===== src/rtl/flash_adc_pkg.sv =====
// Shared definitions for the flash ADC thermometer encoder pipeline:
// thermometer width helper, 3-input majority vote, averaging limit and
// the per-sample flag bundle.
package flash_adc_pkg;

  // Largest supported log2 of the averaging window.
  localparam int AVG_LOG2_MAX = 4;

  // Per-sample status carried alongside the encoded code.
  typedef struct packed {
    logic ovr;
    logic udr;
    logic bubble;
  } adc_flags_t;

  // Number of comparators needed for a bits-wide output code.
  function automatic int therm_width(input int bits);
    return (1 << bits) - 1;
  endfunction

  // 2-of-3 majority vote.
  function automatic logic maj3(input logic a, input logic b, input logic c);
    return (a & b) | (a & c) | (b & c);
  endfunction

endpackage


===== src/rtl/flash_adc_bubble_fix.sv =====
// Combinational majority-vote bubble correction for an N-bit thermometer
// code. The word is padded with a virtual 1 below bit 0 and a virtual 0
// above bit N-1, so a clean code passes through unchanged and isolated
// errors at either end are still voted out.
module flash_adc_bubble_fix
  import flash_adc_pkg::*;
#(
  parameter int N = 255
) (
  input  logic [N-1:0] therm,
  output logic [N-1:0] clean,
  output logic         bubble
);

  logic [N+1:0] ext_s;

  assign ext_s = {1'b0, therm, 1'b1};

  // Vote each comparator with its two neighbours; flag any corrected bit.
  always_comb begin
    clean = '0;
    for (int i = 0; i < N; i++) begin
      clean[i] = maj3(ext_s[i], ext_s[i+1], ext_s[i+2]);
    end
    bubble = |(clean ^ therm);
  end

endmodule


===== src/rtl/flash_adc_encoder_pipe.sv =====
// Flash ADC back end: 3-stage valid-qualified thermometer-to-binary encoder
// with bubble correction, range flags, optional 2**AVG_LOG2 averaging
// (AVG_LOG2 must stay within 0..AVG_LOG2_MAX) and a bubble-event counter.
// Optional feature macro: BUBBLE_CNT_EN enables the saturating bubble
// counter; without it bubble_cnt reads 0 and clr_cnt is ignored.
module flash_adc_encoder_pipe
  import flash_adc_pkg::*;
#(
  parameter int BITS     = 8,
  parameter int AVG_LOG2 = 0,
  parameter int CNT_W    = 16
) (
  input  logic                         clk,
  input  logic                         rst,
  input  logic                         sample_vld,
  input  logic [therm_width(BITS)-1:0] therm_in,
  input  logic                         clr_cnt,
  output logic [BITS-1:0]              code_out,
  output logic                         code_vld,
  output logic                         ovr,
  output logic                         udr,
  output logic [CNT_W-1:0]             bubble_cnt
);

  localparam int N = therm_width(BITS);

  logic             s1_vld_r;
  logic [N-1:0]     s1_therm_r;
  logic [N-1:0]     clean_s;
  logic             bubble_s;
  logic             s2_vld_r;
  logic             s2_bub_r;
  logic [N-1:0]     s2_clean_r;
  logic [BITS-1:0]  code_s;
  logic             s3_vld_r;
  logic [BITS-1:0]  s3_code_r;
  adc_flags_t       s3_flags_r;

  // S1: capture the comparator bank and its valid.
  always_ff @(posedge clk) begin
    if (rst) begin
      s1_vld_r   <= 1'b0;
      s1_therm_r <= '0;
    end else begin
      s1_vld_r   <= sample_vld;
      s1_therm_r <= therm_in;
    end
  end

  flash_adc_bubble_fix #(.N(N)) u_bubble_fix (
    .therm  (s1_therm_r),
    .clean  (clean_s),
    .bubble (bubble_s)
  );

  // S2: register the corrected code; bubble only counts on a valid sample.
  always_ff @(posedge clk) begin
    if (rst) begin
      s2_vld_r   <= 1'b0;
      s2_bub_r   <= 1'b0;
      s2_clean_r <= '0;
    end else begin
      s2_vld_r   <= s1_vld_r;
      s2_bub_r   <= bubble_s & s1_vld_r;
      s2_clean_r <= clean_s;
    end
  end

  // Encoder: code is one above the highest set comparator, 0 if none.
  always_comb begin
    code_s = '0;
    for (int i = 0; i < N; i++) begin
      code_s = s2_clean_r[i] ? BITS'(i + 1) : code_s;
    end
  end

  // S3: register code and flags on valid samples only, so they hold.
  always_ff @(posedge clk) begin
    if (rst) begin
      s3_vld_r   <= 1'b0;
      s3_code_r  <= '0;
      s3_flags_r <= '0;
    end else begin
      s3_vld_r <= s2_vld_r;
      if (s2_vld_r) begin
        s3_code_r         <= code_s;
        s3_flags_r.ovr    <= &s2_clean_r;
        s3_flags_r.udr    <= ~|s2_clean_r;
        s3_flags_r.bubble <= s2_bub_r;
      end else begin
        s3_code_r  <= s3_code_r;
        s3_flags_r <= s3_flags_r;
      end
    end
  end

  generate
    if (AVG_LOG2 == 0) begin : g_direct
      assign code_out = s3_code_r;
      assign code_vld = s3_vld_r;
      assign ovr      = s3_flags_r.ovr;
      assign udr      = s3_flags_r.udr;
    end else begin : g_avg
      localparam int SW = BITS + AVG_LOG2;
      localparam logic [SW-1:0] HALF = {{(SW-1){1'b0}}, 1'b1} << (AVG_LOG2 - 1);

      logic [SW-1:0]       acc_r;
      logic [SW-1:0]       sum_s;
      logic [SW-1:0]       rnd_s;
      logic [AVG_LOG2-1:0] win_cnt_r;
      logic                win_ovr_r;
      logic                win_udr_r;
      logic [BITS-1:0]     code_r;
      logic                vld_r;
      logic                ovr_r;
      logic                udr_r;
      logic                unused_rnd_s;

      // Sum including the current code; it cannot overflow SW bits even
      // with the rounding half added.
      assign sum_s        = acc_r + SW'(s3_code_r);
      assign rnd_s        = sum_s + HALF;
      assign unused_rnd_s = ^rnd_s[AVG_LOG2-1:0];

      // Averager: accumulate valid codes, emit rounded mean on window end.
      always_ff @(posedge clk) begin
        if (rst) begin
          acc_r     <= '0;
          win_cnt_r <= '0;
          win_ovr_r <= 1'b0;
          win_udr_r <= 1'b0;
          code_r    <= '0;
          vld_r     <= 1'b0;
          ovr_r     <= 1'b0;
          udr_r     <= 1'b0;
        end else begin
          vld_r <= 1'b0;
          if (s3_vld_r) begin
            if (win_cnt_r == '1) begin
              code_r    <= rnd_s[SW-1:AVG_LOG2];
              ovr_r     <= win_ovr_r | s3_flags_r.ovr;
              udr_r     <= win_udr_r | s3_flags_r.udr;
              vld_r     <= 1'b1;
              acc_r     <= '0;
              win_cnt_r <= '0;
              win_ovr_r <= 1'b0;
              win_udr_r <= 1'b0;
            end else begin
              acc_r     <= sum_s;
              win_cnt_r <= win_cnt_r + AVG_LOG2'(1);
              win_ovr_r <= win_ovr_r | s3_flags_r.ovr;
              win_udr_r <= win_udr_r | s3_flags_r.udr;
            end
          end else begin
            acc_r <= acc_r;
          end
        end
      end

      assign code_out = code_r;
      assign code_vld = vld_r;
      assign ovr      = ovr_r;
      assign udr      = udr_r;
    end
  endgenerate

`ifdef BUBBLE_CNT_EN
  localparam logic [CNT_W-1:0] CNT_MAX = {CNT_W{1'b1}};

  logic [CNT_W-1:0] cnt_r;

  // Bubble counter: clear wins over increment; saturate at all-ones.
  always_ff @(posedge clk) begin
    if (rst) begin
      cnt_r <= '0;
    end else if (clr_cnt) begin
      cnt_r <= '0;
    end else if (s3_vld_r && s3_flags_r.bubble && (cnt_r != CNT_MAX)) begin
      cnt_r <= cnt_r + CNT_W'(1);
    end else begin
      cnt_r <= cnt_r;
    end
  end

  assign bubble_cnt = cnt_r;
`else
  logic unused_cnt_s;

  assign unused_cnt_s = clr_cnt ^ s3_flags_r.bubble;
  assign bubble_cnt   = '0;
`endif

endmodule


===== config.mk =====
export PLATFORM = ihp-sg13g2
export DESIGN_NAME = flash_adc_encoder_pipe
export DESIGN_NICKNAME = d
export VERILOG_FILES = /design/src/rtl/flash_adc_pkg.sv /design/src/rtl/flash_adc_bubble_fix.sv /design/src/rtl/flash_adc_encoder_pipe.sv
export SDC_FILE = /design/constraint.sdc
export NUM_CORES = 1
export LEC_CHECK = 0
export ABC_AREA = 1
export BUFFER_PORTS_ARGS = -buffer_cell sg13g2_buf_2
export CAP_MARGIN = 0
export CORE_ASPECT_RATIO = 1.25
export CORE_MARGIN = 30
export CORE_UTILIZATION = 30
export CTS_BUF_LIST = sg13g2_buf_4
export DETAILED_ROUTE_END_ITERATION = 16
export HOLD_SLACK_MARGIN = 0.05
export PLACE_DENSITY_LB_ADDON = 0.05
export SLEW_MARGIN = 10
export SYNTH_ARGS = -nofsm -noshare
export SYNTH_HDL_FRONTEND = slang
export SYNTH_HIERARCHICAL = 1
export SYNTH_SLANG_ARGS = --single-unit

===== constraint.sdc =====
create_clock -name clk -period 12.4 [get_ports clk]
set_input_delay 0 -clock clk [delete_from_list [all_inputs] [get_ports clk]]
set_output_delay 0 -clock clk [all_outputs]
set_load 0.005 [all_outputs]

==> results.toml, run 1 <==
[status]
status = "finished with violations"
violations = "fanout limit"

[floorplanning]
dieArea_mm2 = 0.217
start_util = 0.302
num_rows = 119
core_area_mm2 = 0.163
die_h_um = 513
n_tap_cell = 0
die_w_um = 422
io_pins = 286

[logic_synthesis]
synth_area_mm2 = 0.0492
postSynthAreaPerCell_um2 = 16.1
syn_inst = 3048
yosys_warnings = 4

[clock_tree]
cts.sinks = 523
clk_pin_slew_ns = 0.05
tritoncts = "built"
numCtsBuffers = 115
clk_path_buf_depth = 3
root_buffer = "buf_4"
h-tree-depth = 4
clk-insertion-delay-late_ns = 0.54
cts_setup_buffers = 0

[power_and_ir_drop]
p_leak_nw = 6490
irDropWorstVdd_mv = 1.03
p_per_area_mw_per_mm2 = 57.1

[timing]
drv_fanout = 1
clock_skew_ns = 0.0191
grt_setup_unrepaired = "no"
postLayoutSetupSlackWorst_ns = 3.48
max_slew.worst_pin.slew_ns = 0.633
tns_ns = 0
period_needed_ns = 8.92
slew_headroom = 0.747
setup_violations = 0
drv_slew = 0
timing.fmax_mhz = 112
post-route-period-util = 0.720
hold_viol_final = 0

[setup_path]
cp.required_ns = 12.81
worstSetupStartpointType = "flip-flop"
cp.arrival_ns = 9.34
endpoint_kind = "flip-flop"
cp_max_fo = 2
max_stage_delay_ns = 0.20
crit_slowest_cell = "dfrbpq_1"
cp_common_cell = "nand2_2"
crit_type = "flip-flop to flip-flop"

[placed_design]
gp_congestion = 0.519
port-buffer-count = 268
dpl.hpwl_um = 78200
dp_slack_ns = 3.48

[routing]
drt_iter0_drc = 707
drt_pass1_iterations = 4
vias = 20796
route.detailed.drc = 0
wl_metal3_um = 40900
avgRoutedWirePerCell_um = 22.7
metal2Wirelength_um = 60400
vias_per_cell = 4.61
wl_metal4_um = 885
routed_wl_um = 102000
ant_nets = 0

[layout]
register_area_mm2 = 0.0256
final_util = 0.398
area_growth_pct = 31.7
fill_cells = 10368
antenna_cells = 0
drive_above_1_share = 0.216
multiInputGateArea_mm2 = 0.0167
fin_nets = 4702

[global_route]
gr-total-overflow = 0
grt_antenna_before_repair = 1
grt_pass1_wl_um = 156000
grt_max_degree = 17
grt_usage = 0.0621
grt_pass1_vias = 22838

[flow_run]
cap_violations = 0

[worst_hold_path]
min_path_type = "input pin to flip-flop"
registers in the layout, summed over array words and instances (netlist names):
| signal | count |
|---|---|
| s1_therm_r | 255 |
| s2_clean_r | 255 |
| code_out | 8 |
| code_vld | 1 |
| ovr | 1 |
| s1_vld_r | 1 |
| s2_vld_r | 1 |
| udr | 1 |
worst max-delay path: cells and delay by family, from the launching register on:
kind                   cells  cell delay (ns)
AND/OR/NAND/NOR          221             8.04
AO/OA/AOI/OAI              1             0.06
buffers and inverters      1             0.03
flip-flops                 1             0.20
power by group:
group          switching (mW)  total (mW)  internal, mW
sequential             0.0446        2.40          2.35
combinational           0.216       0.468         0.251
clock                   0.434       0.836         0.396
total                   0.695        3.70          3.00
final timing paths:
kind | start | end | slack [ns] | cells past startpoint
setup reg to reg | s2_clean_r[1] | code_out[0] | 3.48 | 223
hold / removal | rst | s2_clean_r[237] | 0.24 | 4
setup / recovery | s2_clean_r[1] | code_out[0] | 3.48 | 223
hold reg to reg | s1_vld_r | s2_vld_r | 0.27 | 1
per-stage QoR:
stage,area (um2),instances,total power [mW],hold slack (ns)
6_report,64800,4510,3.70,0.243
5_1_grt,64800,4510,3.87,0.150
2_1_floorplan,53100,3585,2.71,0.0901
4_1_cts,64800,4510,3.74,0.121
3_3_place_gp,53600,3773,2.79,0.154
3_5_place_dp,53600,3773,2.79,0.154
layout make-up:
| class | count | share of cell area |
|---|---|---|
| Clock inverter | 55 | 0.00515 |
| Timing Repair Buffer | 904 | 0.186 |
| Multi-Input combinational cell | 1837 | 0.258 |
| Tie cell | 539 | 0.0604 |
| Inverter | 523 | 0.0659 |
| Clock buffer | 129 | 0.0289 |
| Sequential cell | 523 | 0.395 |
layout by cell type (no fill, tap or decap), drive strengths merged, types with 28 or more instances in the layout:
cell and instances:
nand4 97, a21oi 282, dlygate4sd3 553, nor2 229, inv 578, nor2b 518, nor4 68, nor3 28
nand3 122, nand2 423, dfrbpq 523, buf 480, o21ai 30, tiehi 523
metal layers:
layer | track usage | vias to the layer above | share of wire
Metal1 | - | 12215 | -
Metal2 | 0.159 | 8487 | 0.59
Metal3 | 0.0946 | 92 | 0.40
Metal4 | 0.000574 | 2 | 0.0087
Metal5 | 0 | - | 0.00014
timing repair:
item	CTS	global route
gates resized for setup	0	0
hold endpoints to repair	268	0
hold buffers	553	0
(Power assumes the default switching activity.)
==> run 2: changes to the inputs <==
Settings changed: ABC_AREA 1 to 0.
Clock period 12.4 ns to 7.3 ns, I/O delays scaled along.
==> run 2 against run 1 <==
Effect of this change:
- the flow still finishes with violations (fanout limit)
- count of clock-buffer cells in the layout shrank 16
- sequential power grew 70%
- synthesized cell count shrank 2.4%
- via count grew 3.1%
- cell count shrank 6.8%
==> results.toml, run 2 <==
[timing]
drv_fanout = 1
grt_setup_unrepaired = "no"
max_slew.worst_pin.slew_ns = 0.558
tns_ns = 0
period_needed_ns = 2.00
drv_slew = 0
setup_violations = 0
hold_viol_final = 0
whs_ns = 0.171
clock_skew_ns = 0.0258
timing.fmax_mhz = 499
slew_headroom = 0.777
post-route-period-util = 0.275

[placed_design]
dpl_cell_area_mm2 = 0.0510
dp.cells = 3512
dpl.hpwl_um = 81600
port-buffer-count = 268
gp_congestion = 0.537

[clock_tree]
cts.sinks = 523
clk_pin_slew_ns = 0.05
tritoncts = "built"
cts_resized = 0
clk-insertion-delay-late_ns = 0.54
h-tree-depth = 4
clk_path_buf_depth = 3
numCtsBuffers = 111
root_buffer = "buf_4"

[setup_path]
cp.required_ns = 7.71
cp_max_fo = 8
r2r_start = "s2_clean_r[27]"
cp_common_cell = "buf_1"
crit_type = "input pin to flip-flop"
cp.depth = 12
r2r_setup_slack_ns = 5.42
cp.arrival_ns = 2.42
path_cells = "dlygate4sd3_1 -> buf_2 -> buf_1 -> buf_1 -> buf_1 -> buf_1 -> buf_1 -> buf_1 -> buf_1 -> buf_1 -> buf_1 -> nor2b_1"
reg2reg_depth = 6
crit_slowest_cell = "dlygate4sd3_1"
endpoint_kind = "flip-flop"
worstSetupStartpointType = "input pin"
cp_num_buf_inv = 11
max_stage_delay_ns = 0.35
worstReg2RegEnd = "udr"
critical_path.top_delay_family = "buffers and inverters"

[power_and_ir_drop]
internal_power_mw = 4.96
netSwitchingPower_mw = 1.09
totalPowerFinal_mw = 6.05
p_leak_nw = 6320
seqPwrFrac = 0.674
p_per_area_mw_per_mm2 = 98.5
pwr-share-clk = 0.220
switching_share = 0.180
irDropWorstVdd_mv = 1.37
combPwrFrac = 0.105

[floorplanning]
n_tap_cell = 0
num_rows = 117
core_area_mm2 = 0.158
io_pins = 286
dieArea_mm2 = 0.211
die_h_um = 506
start_util = 0.303
die_w_um = 417

[routing]
drt_iter0_drc = 777
vias_per_cell = 5.10
vias = 21444
routed_wl_um = 105000
drt_pass1_iterations = 5
ant_nets = 0
avgRoutedWirePerCell_um = 24.9
route.detailed.drc = 0

[layout]
fin_nets = 4400
finish.instance_area_mm2 = 0.0615
final_common_cell = "a21oi_1"
stdcell_count = 4204
final_cell_mix = "a21oi_1 (557), nor2b_1 (544), dfrbpq_1 (523), tiehi (523), dlygate4sd3_1 (516)"
antenna_cells = 0
area_growth_pct = 28.7
drive_above_1_share = 0.103

[global_route]
grt_pass1_vias = 22979
gr-total-overflow = 0
grt_antenna_before_repair = 1
grt_usage = 0.0646
grt_pass1_wl_um = 159000
grt_max_degree = 17

[worst_hold_path]
hp-start = "rst"
hold_end = "code_out[0]"
min_path_type = "input pin to flip-flop"
hold-path-cell-count = 5

[logic_synthesis]
synth_area_mm2 = 0.0478
syn_inst = 2975
yosys_warnings = 4
postSynthAreaPerCell_um2 = 16.1

[status]
status = "finished with violations"
violations = "fanout limit"

[flow_run]
cap_violations = 0
-- run 2: how the worst max path moves through the flow --
stage,startpoint,endpoint,slack (ns)
after detailed placement,rst,s1_therm_r[78],4.96
after global routing,rst,s1_therm_r[78],5.04
after global placement,rst,s1_therm_r[78],4.97
after floorplan,s2_clean_r[128],udr,5.87
after CTS,rst,s1_therm_r[78],5.22
final,rst,s1_therm_r[78],5.30
-- run 2: repair_timing --
action                    4_1_cts  5_1_grt
hold buffers                  516        0
hold endpoints to repair      274        0
setup buffers                   0        0
-- run 2: metal layers --
metal	routed length [um]	GRT usage
Metal3	47900	0.108
Metal4	1410	0.00104
Metal2	55500	0.153
Metal5	24	0
-- run 2: worst register-to-register path: cells and delay by family (launching register included) --
kind	cells	stage delay (ns)
AO/OA/AOI/OAI	1	0.07
flip-flops	1	0.24
AND/OR/NAND/NOR	5	1.44
-- run 2: power by group through the flow --
stage	clock network, mW	logic [mW]	registers, mW
floorplan	0	0.407	4.07
global placement	0	0.473	4.13
detailed placement	0	0.472	4.13
CTS	1.39	0.640	4.08
global route	1.52	0.714	4.09
finish	1.33	0.639	4.08
-- run 2: metrics by stage --
step | worst slack [ns] | util
floorplan | 5.87 | -
global placement | 4.97 | 0.323
detailed placement | 4.96 | 0.323
CTS | 5.22 | 0.390
global route | 5.04 | 0.390
finish | 5.30 | 0.390
-- run 2: final cells by class --
| class | instances | area [um2] |
|---|---|---|
| Clock buffer | 113 | 1640 |
| Timing Repair Buffer | 869 | 11500 |
| Inverter | 305 | 1680 |
| Tie cell | 539 | 3910 |
| Fill cell | 10084 | 96200 |
| Sequential cell | 523 | 25600 |
| Clock inverter | 63 | 421 |
| Multi-Input combinational cell | 1792 | 16700 |
==> run 3: changes to the inputs <==
Settings changed: ABC_AREA 0 to 1.
Clock period 7.3 ns to 2.1 ns, I/O delays scaled along.
==> run 3 against run 2 <==
Effect of this change:
- the flow finishes with violations (fanout limit, setup timing)
- sequential power rose to 3.5 times the previous value
- count of clock-buffer cells in the layout up 16
- design area increased by 12%
- hold slack gained 0.024 ns
- non-clock buffer count increased by 547
- die area rose by 2.6%
- cell count up 20%
- critical path depth grew 211
- power grew to 3.7 times the previous value
- largest cell class unchanged
- clock skew down 0.0017 ns
- setup slack lost 12 ns
- sequential share of layout area is 4.4 points lower
==> results.toml, run 3 (synthesis gave the netlist of run 1 again) <==
[layout]
final_cell_mix = "buf_1 (565), dlygate4sd3_1 (555), tiehi (523)"
final_util = 0.423
fill_cells = 10305
area_growth_pct = 39.9
stdcell_count = 5029
finish.instance_area_mm2 = 0.0688
fin_nets = 5214
final_common_cell = "buf_1"
drive_above_1_share = 0.206

[timing]
setup_violations = 7
clock_skew_ns = 0.0241
timing.fmax_mhz = 113
max_slew.worst_pin.slew_ns = 0.392
drv_fanout = 1
period_needed_ns = 8.82
tns_ns = -20.18
post-route-period-util = 4.20
slew_headroom = 0.844
postLayoutSetupSlackWorst_ns = -6.72
drv_slew = 0
hold_viol_final = 0
grt_setup_unrepaired = "yes"

[placed_design]
port-buffer-count = 268
dpl.hpwl_um = 81600
gp_congestion = 0.516
dp.cells = 4259
dpl_cell_area_mm2 = 0.0572

[setup_path]
cp.arrival_ns = 9.25
critical_path.top_delay_family = "simple AND/OR/NAND/NOR gates"
cp_common_cell = "nand2_2"
cp.required_ns = 2.53
cp_num_buf_inv = 1
crit_type = "flip-flop to flip-flop"
crit_slowest_cell = "dfrbpq_2"
cp_max_fo = 2
max_stage_delay_ns = 0.20
worstSetupStartpointType = "flip-flop"
endpoint_kind = "flip-flop"

[floorplanning]
io_pins = 286
core_area_mm2 = 0.163
dieArea_mm2 = 0.217
n_tap_cell = 0
num_rows = 119
start_util = 0.302
die_h_um = 513
die_w_um = 422

[clock_tree]
clk_path_buf_depth = 3
numCtsBuffers = 115
root_buffer = "buf_4"
tritoncts = "built"
h-tree-depth = 4
clk_pin_slew_ns = 0.05
cts.sinks = 523
clk-insertion-delay-late_ns = 0.56

[global_route]
grt_antenna_before_repair = 1
grt_usage = 0.0640
grt_pass1_wl_um = 162000
grt_pass1_vias = 24212
gr-total-overflow = 0
grt_max_degree = 17

[routing]
route.detailed.drc = 0
ant_nets = 0
drt_iter0_drc = 603
vias = 22489
routed_wl_um = 106000
vias_per_cell = 4.47
drt_pass1_iterations = 4
avgRoutedWirePerCell_um = 21.1

[power_and_ir_drop]
p_per_area_mw_per_mm2 = 321
p_leak_nw = 6260
irDropWorstVdd_mv = 14.8

[status]
violations = "fanout limit, setup timing"
status = "finished with violations"

[worst_hold_path]
min_path_type = "input pin to flip-flop"

[flow_run]
cap_violations = 0
-- run 3: cell count changes in the layout (fill, tap and decap cells not counted), sizes merged, moves of 28 or more --
cell / previous run / this run
buf: 466 / 990
o21ai: 93 / 30
nor4: 105 / 68
a21oi: 558 / 282
or2: 45 / 0
nor2: 130 / 229
inv: 368 / 584
nand2: 35 / 423
dlygate4sd3: 516 / 555
nor3: 56 / 28
nand3: 31 / 122
-- run 3: final cells by class --
cell class,instances,area (um2),share of cell area
Tie cell,539,3910,0.0568
Sequential cell,523,25600,0.372
Clock buffer,129,1870,0.0272
Multi-Input combinational cell,1837,16800,0.244
Timing Repair Buffer,1416,15900,0.231
Clock inverter,61,397,0.00577
Inverter,523,4270,0.0621
Antenna cell,1,5.44,0.0000791
-- run 3: timing repair --
action | in CTS | in global routing
endpoints found under the setup margin | 5 | 7
hold endpoints to repair | 319 | 0
setup buffers | 2 | 38
hold buffers | 555 | 0
resized for setup | 17 | 15
pin swaps | 2 | 33
-- run 3: stage by stage --
step	hold slack (ns)	worst slack [ns]	total power, mW
after global placement	0.154	-6.80	16.7
final	0.195	-6.72	22.1
after CTS	0.150	-6.79	22.3
after floorplan	0.0901	-6.12	16.0
after global routing	0.111	-7.59	23.2
after detailed placement	0.154	-6.76	16.7
-- run 3: routing by layer --
metal   vias up  global-route usage  routed length [um]
Metal5        -                   0                  14
Metal1    13273                   -                   -
Metal2     9071               0.168               63500
Metal4        2                   0                1020
Metal3      143              0.0949               41400
-- run 3: worst min-delay path, stage by stage --
cell and delay (ns):
dlygate4sd3_1 0.35, buf_2 0.17, buf_8 0.14, nor2b_1 0.04
-- run 3: report_power, final --
| group | switching, mW | internal, mW |
|---|---|---|
| clock | 2.59 | 2.37 |
| combinational | 1.37 | 1.66 |
| sequential | 0.235 | 13.9 |
| total | 4.20 | 17.9 |
-- run 3: worst paths after layout --
| kind | from | endpoint | slack [ns] | cells after the start |
|---|---|---|---|---|
| max | s2_clean_r[1] | code_out[0] | -6.72 | 223 |
| min | rst | s2_clean_r[94] | 0.20 | 4 |
| min reg2reg | s1_vld_r | s2_vld_r | 0.29 | 1 |
| max reg2reg | s2_clean_r[1] | code_out[0] | -6.72 | 223 |
